## config.mk

```make
export PLATFORM = asap7
export DESIGN_NAME = pipelined_cla_adder
export DESIGN_NICKNAME = d
export VERILOG_FILES = /design/src/rtl/pipelined_cla_adder_pkg.sv /design/src/rtl/pipelined_cla_adder_cla4_group.sv /design/src/rtl/pipelined_cla_adder.sv
export SDC_FILE = /design/constraint.sdc
export NUM_CORES = 1
export LEC_CHECK = 0
export BUFFER_PORTS_ARGS = -buffer_cell BUFx2_ASAP7_75t_R
export CORE_ASPECT_RATIO = 1.75
export CORE_MARGIN = 1
export CORE_UTILIZATION = 55
export CORNER = TC
export DETAILED_ROUTE_END_ITERATION = 10
export HOLD_SLACK_MARGIN = 5.0
export PLACE_DENSITY = 0.77
export RECOVER_POWER = 100
export SLEW_MARGIN = 20
export SYNTH_ARGS = -nofsm -noshare
export SYNTH_HDL_FRONTEND = slang
export SYNTH_SLANG_ARGS = --single-unit
```

## constraint.sdc

```tcl
# times in ps, capacitances in fF
create_clock -name clk -period 440 [get_ports clk]
set_input_delay 44 -clock clk [delete_from_list [all_inputs] [get_ports clk]]
set_output_delay 44 -clock clk [all_outputs]
set_load 3 [all_outputs]
```

## src/rtl/pipelined_cla_adder_pkg.sv

```systemverilog
// Shared constants for the pipelined carry-lookahead adder: group width and
// the helper that derives the number of lookahead groups (= pipeline depth).
package pipelined_cla_adder_pkg;

  localparam int GRP_W = 4;

  function automatic int calc_ngrp(input int width);
    return width / GRP_W;
  endfunction

endpackage

```

## src/rtl/pipelined_cla_adder_cla4_group.sv

```systemverilog
// Combinational 4-bit carry-lookahead group with every carry expanded in full
// from the group carry-in; also exposes the carry into bit 3 for overflow.
module cla4_group (
  input  logic [3:0] x,
  input  logic [3:0] y,
  input  logic       ci,
  output logic [3:0] s,
  output logic       co,
  output logic       c3
);

  logic [3:0] w_g;
  logic [3:0] w_p;
  logic [3:0] w_c;

  assign w_g = x & y;
  assign w_p = x | y;

  assign w_c[0] = ci;
  assign w_c[1] = w_g[0] | (w_p[0] & ci);
  assign w_c[2] = w_g[1] | (w_p[1] & w_g[0]) | (w_p[1] & w_p[0] & ci);
  assign w_c[3] = w_g[2] | (w_p[2] & w_g[1]) | (w_p[2] & w_p[1] & w_g[0])
                | (w_p[2] & w_p[1] & w_p[0] & ci);
  assign co     = w_g[3] | (w_p[3] & w_g[2]) | (w_p[3] & w_p[2] & w_g[1])
                | (w_p[3] & w_p[2] & w_p[1] & w_g[0])
                | (w_p[3] & w_p[2] & w_p[1] & w_p[0] & ci);

  assign s  = x ^ y ^ w_c;
  assign c3 = w_c[3];

endmodule

```

## src/rtl/pipelined_cla_adder.sv

```systemverilog
// Add/subtract pipeline: group k is resolved in stage k, and the whole pipe
// freezes when the output beat is held by the consumer (valid/ready stall).
module pipelined_cla_adder
  import pipelined_cla_adder_pkg::*;
#(
  parameter int WIDTH = 16
) (
  input  logic             clk,
  input  logic             rst,
  input  logic             in_valid,
  output logic             in_ready,
  input  logic [WIDTH-1:0] x,
  input  logic [WIDTH-1:0] y,
  input  logic             cin,
  input  logic             sub,
  output logic             out_valid,
  input  logic             out_ready,
  output logic [WIDTH-1:0] sum,
  output logic             cout,
  output logic             ovf
);

  localparam int NGRP = calc_ngrp(WIDTH);

  // Handshake: a beat moves on a cycle where valid and ready are both 1.
  // Ready never looks at valid; it only drops while the output beat is held.
  logic w_stall;

  logic [WIDTH-1:0] w_xq  [NGRP];
  logic [WIDTH-1:0] w_yq  [NGRP];
  logic [WIDTH-1:0] w_sq  [NGRP];
  logic             w_cq  [NGRP];
  logic             w_c3q [NGRP];
  logic             w_vq  [NGRP];

  assign w_stall  = w_vq[NGRP-1] & ~out_ready;
  assign in_ready = ~w_stall | rst;

  for (genvar k = 0; k < NGRP; k++) begin : g_stage
    logic [WIDTH-1:0] w_xin;
    logic [WIDTH-1:0] w_yin;
    logic [WIDTH-1:0] w_sin;
    logic [WIDTH-1:0] w_snext;
    logic             w_cin;
    logic             w_vin;
    logic [GRP_W-1:0] w_s;
    logic             w_co;
    logic             w_c3;

    logic [WIDTH-1:0] r_x;
    logic [WIDTH-1:0] r_y;
    logic [WIDTH-1:0] r_s;
    logic             r_c;
    logic             r_c3;
    logic             r_v;

    if (k == 0) begin : g_first
      // Subtraction is x + ~y + 1, so the operand is inverted before entry.
      assign w_xin = x;
      assign w_yin = sub ? ~y : y;
      assign w_sin = '0;
      assign w_cin = sub | cin;
      assign w_vin = in_valid & in_ready;
    end else begin : g_next
      assign w_xin = w_xq[k-1];
      assign w_yin = w_yq[k-1];
      assign w_sin = w_sq[k-1];
      assign w_cin = w_cq[k-1];
      assign w_vin = w_vq[k-1];
    end

    cla4_group u_grp (
      .x  (w_xin[k*GRP_W +: GRP_W]),
      .y  (w_yin[k*GRP_W +: GRP_W]),
      .ci (w_cin),
      .s  (w_s),
      .co (w_co),
      .c3 (w_c3)
    );

    always_comb begin
      w_snext = w_sin;
      w_snext[k*GRP_W +: GRP_W] = w_s;
    end

    always_ff @(posedge clk) begin
      if (rst) begin
        r_x  <= '0;
        r_y  <= '0;
        r_s  <= '0;
        r_c  <= 1'b0;
        r_c3 <= 1'b0;
        r_v  <= 1'b0;
      end else if (!w_stall) begin
        r_x  <= w_xin;
        r_y  <= w_yin;
        r_s  <= w_snext;
        r_c  <= w_co;
        r_c3 <= w_c3;
        r_v  <= w_vin;
      end
    end

    assign w_xq[k]  = r_x;
    assign w_yq[k]  = r_y;
    assign w_sq[k]  = r_s;
    assign w_cq[k]  = r_c;
    assign w_c3q[k] = r_c3;
    assign w_vq[k]  = r_v;
  end

  // Only the last stage's c3 is the carry into the MSB.
  assign out_valid = w_vq[NGRP-1];
  assign sum       = w_sq[NGRP-1];
  assign cout      = w_cq[NGRP-1];
  assign ovf       = w_c3q[NGRP-1] ^ w_cq[NGRP-1];

endmodule

```

Word level (Yosys, flattened, before mapping). Cells that the tools add are included.

Output and inout bits: 20. Word-level logic and storage cells: 148. Register bits: 145. Input bits: 38.

Muxes and demuxes: 1. Bitwise operators: 128.

Operator list (count): $and 1x1->1 (66); $or 1x1->1 (42); $xor 4x4->4 (8); $and 4x4->4 (4); $mux 16 (1); $not 16->16 (1); $or 4x4->4 (4); $not 1->1 (2); $xor 1x1->1 (1).

Logic depth before layout (Yosys ltp). Gate-level depths: netlist (run 1).

Depth in word-level cells: 8. Depth in mapped cells: 10. Mapped depth without buffers: 8.

Hierarchy. From an unflattened synthesis (run 1), not the netlist that was laid out.

Cells, all modules: 456. Area, all modules: 64.385 µm².

By module, submodules not included: pipelined_cla_adder (area an instance 57.329 µm², times used 1, cells each 408, seq. area each 28.285 µm²); cla4_group (area an instance 1.764 µm², times used 4, cells each 12, seq. area each 0.000 µm²).

Worst setup path before layout (run 1). No wires, ideal clock.

Path type: input port to flip-flop. Start: input port sub. End: register g_stage[0].r_s[2]. Setup slack: 86.6 ps. Data arrival time: 336.4 ps. Path buffers: 2. Data required time: 423.0 ps. Setup time: 17.0 ps. Stages on the path: 10. Path through: BUFx3 BUFx2 XOR2x2 FAx1 INVx1 FAx1 XNOR2x2 XNOR2x2 AO21x1 AND2x2.

Longest elaborated chain between the ends: 6. Elaborated cells on any way between the ends: 11. Those cells by class: mux (1); bitwise (10).

RTL lines: start: declaration (line pipelined_cla_adder.sv:15) `input logic sub,`; $mux 16 (line pipelined_cla_adder.sv:60) `assign w_yin = sub ? ~y : y;`; $or 4x4->4 or $and 4x4->4 (tied branches) (line pipelined_cla_adder_cla4_group.sv:17, pipelined_cla_adder_cla4_group.sv:16); $and 1x1->1 (line pipelined_cla_adder_cla4_group.sv:21) `assign w_c[2] = w_g[1] | (w_p[1] & w_g[0]) | (w_p[1] & w_p[0] & ci);`; $or 1x1->1 or $and 1x1->1 (tied branches) (line pipelined_cla_adder_cla4_group.sv:21); $or 1x1->1 (line pipelined_cla_adder_cla4_group.sv:21); $xor 4x4->4 (*) (line pipelined_cla_adder_cla4_group.sv:28) `assign s = x ^ y ^ w_c;`; end signal: assignment (line pipelined_cla_adder.sv:97) `r_s <= w_snext;`; end: declaration (line pipelined_cla_adder.sv:52) `logic [WIDTH-1:0] r_s;`.

Every way passes the cells marked *; elsewhere a longest branch is shown, timed or not. A chain may end at the register's enable or synchronous reset.

Final worst setup path (run 1).
Start: register g_stage[3].r_v, in the netlist out_valid. End: register g_stage[0].r_c.

Longest elaborated chain between the ends: 1.

RTL lines: start: declaration (line pipelined_cla_adder.sv:55) `logic r_v;`; start signal: assignment (line pipelined_cla_adder.sv:100) `r_v <= w_vin;`; $and 1x1->1 (line pipelined_cla_adder.sv:36) `assign w_stall = w_vq[NGRP-1] & ~out_ready;`; end signal: assignment (line pipelined_cla_adder.sv:98) `r_c <= w_co;`; end: declaration (line pipelined_cla_adder.sv:53) `logic r_c;`.

No other way between the ends.

==> summary.txt, run 1 <==
Compound-gate portion of the synthesized area: 21.3%
Critical path type: flip-flop to flip-flop
Register bit count reported by yosys: 97
Worst Skew: 4.32 ps
Worst-Margin Slew: 239 ps
First-pass GRT wire length: 1630 µm
Vias in the first global route: 3729
HP Class: input pin to flip-flop
Top-count cell post-synth: DFFHQNx1
Critical path cell sequence: NOR2x1 -> BUFx6f -> AO33x2 -> AO21x2
Hold Slack: 13.5 ps
Die area: 165 µm²
# diodes: 0
Grt ovf: 0
Most used DFF post-synth: DFFHQNx1
Tcrit/Tclk final: 68.2%
Die width: 10.1 µm
Core footprint: 114 µm²
Mapped Nets: 505
IO buf count: 57
Root buf cell: BUFx4
Residual DRC: 0
Largest net degree at the start of global routing: 109
Critical Path RT: 505 ps
Post-Synthesis Cells: 456
Element type at the critical path start: flip-flop
Design area: 71.5 µm²
H-tree depth: 3
DRT M2 WL: 349 µm
Post-synth top area cell: DFFHQNx1
Area contributors post-synth: DFFHQNx1 (44%), OA211x2 (17%), NAND2x1 (11%), INVx1 (4.0%), XOR2x2 (3.8%)
WL M3: 514 µm
Total Wirelength: 975 µm
Combinational family with the most area after synthesis: compound AO/OA/AOI/OAI gates
CTS clk-pin slew, worst paths: 28 ps
Net switching power: 0.000140 W
Slowest stage delay, CP: 82 ps
Final Setup Violations: 0
Vias per cell: 6.40
Int Power: 0.000423 W
Critical path buffers and inverters: 1
Clk sink count: 97
Delay-heaviest family, CP: compound AO/OA/AOI/OAI gates
Worst-Skew Late Latency: 65 ps
Post-synth top area share: 44.4%
CP max stage cell: AO33x2
Clock share of power: 29.8%
Static Leak: 61.3 nW
Pwr per Cell Area: 7860 nW/µm²
Cts repair resizes: 0
Max IR drop VDD: 2810 µV
Fmax: 3330 MHz
Via count: 3917
Final count of hold timing violations: 0
FFs w/ async S/R, synth: 0%
Unrepaired setup endpoints after global routing: false
Routed WL per cell: 1.59 µm
Worst Path Max Fanout: 108
GP Congestion: 0.524
Post-layout util: 62.9%
Xor/xnor share of the synthesized area: 6.54%
M4 wire length: 75 µm
Die height: 16.2 µm
Num CTS Buffers: 9
Pre-antenna DRT Iters: 4
Worst slew margin: 25.4%
DRT iter0 DRCs: 136
Switching power share of the total: 24.8%
Max_cap viols: 0
Setup tns final: 0 ps
Flop pwr share: 53.5%
Clk buf depth: 2
Placement Cell Area: 68.9 µm²
Critical Path End Type: flip-flop
Tot Pwr: 0.000562 W
Post-synthesis sequential area ratio: 44.4%
Count of cell types in the netlist: 27
Run status: finished, final reports clean
Ratio of cells with drive above 1 in the final layout: 45.7%
Cell Rows: 52
Share of total power in combinational logic: 16.6%
Final min period: 300 ps
Ys Warns: 1
CP arrival: 365 ps
Most instantiated cells after synthesis: DFFHQNx1 (97), OA211x2 (94), NAND2x1 (82)
Synth Area per Inst: 0.140 µm²
Total track usage: 7.72%
Initial cell density of the core: 56.1%
Dpl hpwl: 674 µm
Area Growth Syn to Fin: 12.2%
CTS tree: built
Cell area after synthesis: 63.8 µm²
Final Net Count: 552
Max Slew Vio Count: 0
Adder-cell share of the synthesized area: 5.37%
Highest metal used: M5
Simple-gate share of the synthesized area: 14.4%
Final ANT Viol Nets: 0
Flop-to-flop setup slack: 140 ps
Boundary Pins: 58
cell type report:
type,instances,area [µm²]
clock buffers,14,1.87
fillers,600,42.2
clock inverters,2,0.175
inverters,59,2.60
multi-input cells,267,30.4
repair buffers,69,5.21
well taps,104,3.03
flip-flops and latches,97,28.3
worst register-to-register path: stages, from the launching register on:
cell and delay [ps]:
DFFHQNx1 68, NOR2x1 21, BUFx6f 40, AO33x2 145, AO21x2 26
routing by layer:
metal,global-route usage [%],vias up
M7,0,-
M6,0,0
M5,2.96,0
M4,3.11,34
M3,15.7,165
M2,15.9,2131
M1,-,1587
worst paths after layout:
path	cells past startpoint	end	start
worst max-delay path	4	g_stage[0].r_c	out_valid
worst min-delay path	3	g_stage[0].r_v	in_valid
worst max register to register	4	g_stage[0].r_c	out_valid
worst min register to register	1	out_valid	g_stage[2].r_v
flip-flops by register name, summed over array words and instances (netlist names):
signal,flops
cout,1
g_stage.r_c,3
g_stage.r_c3,1
g_stage.r_s,24
g_stage.r_v,3
g_stage.r_x,24
g_stage.r_y,24
out_valid,1
sum,16
power groups by stage:
stage          registers [W]   logic, W  clock network [W]
2_1_floorplan       0.000311  0.0000774                  0
5_1_grt             0.000302  0.0000984           0.000176
6_report            0.000301  0.0000936           0.000168
4_1_cts             0.000301  0.0000929           0.000169
3_5_place_dp        0.000312  0.0000925                  0
3_3_place_gp        0.000312  0.0000912                  0
kinds of logic (layout without fill, tap and decap cells):
group / after synthesis / count (layout)
adders and majority gates: 20 / 20
AOI/OAI and AO/OA: 117 / 117
DFF: 97 / 97
xor gates and xnor gates: 26 / 26
buffers and inverters: 92 / 144
and+or+nand+nor: 104 / 104
per-stage QoR:
stage	instances	worst slack, ps
floorplan	456	86.6
global placement	588	126
detailed placement	588	117
CTS	605	150
global route	612	138
finish	612	140
placed cells by master, fill, tap and decap left out, types with 2 or more instances in the layout:
cell type  instances
BUFx3              2
FAx1              11
OAI21x1            2
DFFHQNx1          97
OA211x2           94
BUFx4              9
AND2x2             2
AO22x1             4
AOI21x1            3
BUFx6f             2
BUFx2             66
NOR2x1             3
XOR2x2            15
INVx1             58
BUFx4f             2
MAJx2              9
XNOR2x2           11
AO21x1             9
OR2x2             13
NAND2x1           82
timing repair:
action,CTS,global route
hold buffers,1,7
endpoints found under the hold margin,1,7
setup buffers,0,0
(Power assumes the default switching activity.)
==> inputs of run 2 (changes only) <==
--- a/config.mk
+++ b/config.mk
@@ -8,11 +8,11 @@
 export BUFFER_PORTS_ARGS = -buffer_cell BUFx2_ASAP7_75t_R
 export CORE_ASPECT_RATIO = 1.75
 export CORE_MARGIN = 1
-export CORE_UTILIZATION = 55
+export CORE_UTILIZATION = 53
 export CORNER = TC
 export DETAILED_ROUTE_END_ITERATION = 10
 export HOLD_SLACK_MARGIN = 5.0
-export PLACE_DENSITY = 0.77
+export PLACE_DENSITY = 0.78
 export RECOVER_POWER = 100
 export SLEW_MARGIN = 20
 export SYNTH_ARGS = -nofsm -noshare
==> constraint.sdc (replaced) <==
# times in ps, capacitances in fF
create_clock -name clk -period 245 [get_ports clk]
set_input_delay 24.5 -clock clk [delete_from_list [all_inputs] [get_ports clk]]
set_output_delay 24.5 -clock clk [all_outputs]
set_load 3 [all_outputs]
==> run 2 against run 1 <==
The run now ends with setup timing unresolved. Final area is 4.7% higher. Sequential power is 79% higher. Combinational power up 97%. Count of clock-buffer cells in the layout is 1 lower.
==> summary.txt, run 2 (synthesized netlist as in run 1, its figures left out) <==
GP Congestion: 0.502
CTS clk-pin slew, worst paths: 31 ps
Routed WL per cell: 1.56 µm
Commonest non-fill, non-tap cell in the layout: DFFHQNx1
Fmax: 3790 MHz
Static Leak: 66.7 nW
Total Wirelength: 1020 µm
H-tree depth: 3
Final min period: 264 ps
Biggest regs: g_stage.r_s (24), g_stage.r_x (24), g_stage.r_y (24)
Initial cell density of the core: 53.9%
Worst slew margin: 65.3%
Core footprint: 118 µm²
Vias per cell: 6.16
Critical Path RT: 306 ps
Cts repair resizes: 0
Largest net degree at the start of global routing: 85
Vias in the first global route: 3934
DP Cell Count: 608
Fin cells: 650
Cell Rows: 53
Pwr per Cell Area: 13900 nW/µm²
Ratio of cells with drive above 1 in the final layout: 49.3%
HP Class: input pin to flip-flop
Dpl hpwl: 703 µm
Die area: 170 µm²
Element type at the critical path start: flip-flop
Pre-antenna DRT Iters: 4
Boundary Pins: 58
Worst-Skew Late Latency: 66 ps
CP arrival: 325 ps
Unrepaired setup endpoints after global routing: true
Residual DRC: 0
Die height: 16.5 µm
Critical Path End Type: flip-flop
Hold Slack: 9.03 ps
Setup WS post-layout: -19.0 ps
Worst Path Max Fanout: 2
Setup tns final: -41.1 ps
Fillers: 605
Failing checks: setup timing
Total track usage: 7.61%
Area Growth Syn to Fin: 17.4%
Max Slew Vio Count: 0
IO buf count: 57
Max IR drop VDD: 3600 µV
# diodes: 0
Run status: finished, violations left
Final Net Count: 588
Worst-Margin Slew: 111 ps
Cells on worst reg2reg path: 6
Clk buf depth: 2
Hold depth: 3
Post-layout util: 63.3%
Num CTS Buffers: 9
First-pass GRT wire length: 1700 µm
Root buf cell: BUFx4
Via count: 4006
Die width: 10.3 µm
CTS tree: built
Worst Skew: 4.91 ps
Critical path type: flip-flop to flip-flop
Most frequent cells in the layout: DFFHQNx1 (97), OA211x2 (94), NAND2x1 (82), BUFx2 (77), INVx1 (58)
DRT iter0 DRCs: 85
Tcrit/Tclk final: 108%
Clk sink count: 97
Final ANT Viol Nets: 0
Grt ovf: 0
Final Setup Violations: 4
Max_cap viols: 0
Final count of hold timing violations: 0
-- run 2: changes by cell type in the layout (fill, tap and decap cells not counted), sizes merged --
cell and change:
BUF +35, INV +1
-- run 2: worst max-delay path: stages, from the launching register on --
cell,delay (ps)
DFFHQNx1,62
MAJx2,34
MAJx2,27
MAJx2,33
FAx1,42
OR2x2,28
OA211x2,35
-- run 2: path summary, 6_finish.rpt --
path	to	slack (ps)	from
setup / recovery	sum[15]	-19	g_stage[2].r_c
hold reg to reg	out_valid	55	g_stage[2].r_v
setup reg to reg	sum[15]	-19	g_stage[2].r_c
hold / removal	g_stage[0].r_x[11]	9	x[11]
-- run 2: layer usage --
| metal | up-vias | wire, µm | global-route usage, % |
|---|---|---|---|
| M1 | 1659 | - | - |
| M2 | 2142 | 364 | 14.2 |
| M3 | 168 | 558 | 17.6 |
| M4 | 37 | 57 | 2.31 |
| M5 | 0 | 35 | 2.56 |
| M6 | 0 | 0 | 0 |
| M7 | - | 0 | 0 |
-- run 2: final cells by class --
cell class              instances  area, µm²  area share, %
inverters                      59       2.60           3.47
clock inverters                 3      0.306          0.409
flip-flops and latches         97       28.3           37.8
well taps                     106       3.09           4.13
multi-input cells             267       30.4           40.5
repair buffers                105       8.35           11.2
clock buffers                  13       1.88           2.51
-- run 2: repair_timing --
action / 4_1_cts / 5_1_grt
pin swaps: 17 / 5
setup endpoints to repair: 6 / 8
setup buffers: 5 / 2
hold endpoints to repair: 12 / 2
hold buffers: 17 / 2
-- run 2: stage by stage --
| step | setup slack [ps] | area [µm²] | total power (W) |
|---|---|---|---|
| after floorplan | -58.5 | 64.1 | 0.000699 |
| after global placement | -29.3 | 70.8 | 0.000731 |
| after detailed placement | -33.7 | 70.8 | 0.000734 |
| after CTS | -18.6 | 74.6 | 0.00104 |
| after global routing | -21.2 | 74.9 | 0.00107 |
| final | -19.0 | 74.9 | 0.00104 |
-- run 2: report_power, final --
part	internal [W]	switching (W)
clock network	0.000156	0.000162
logic	0.000107	0.0000770
registers	0.000515	0.0000235
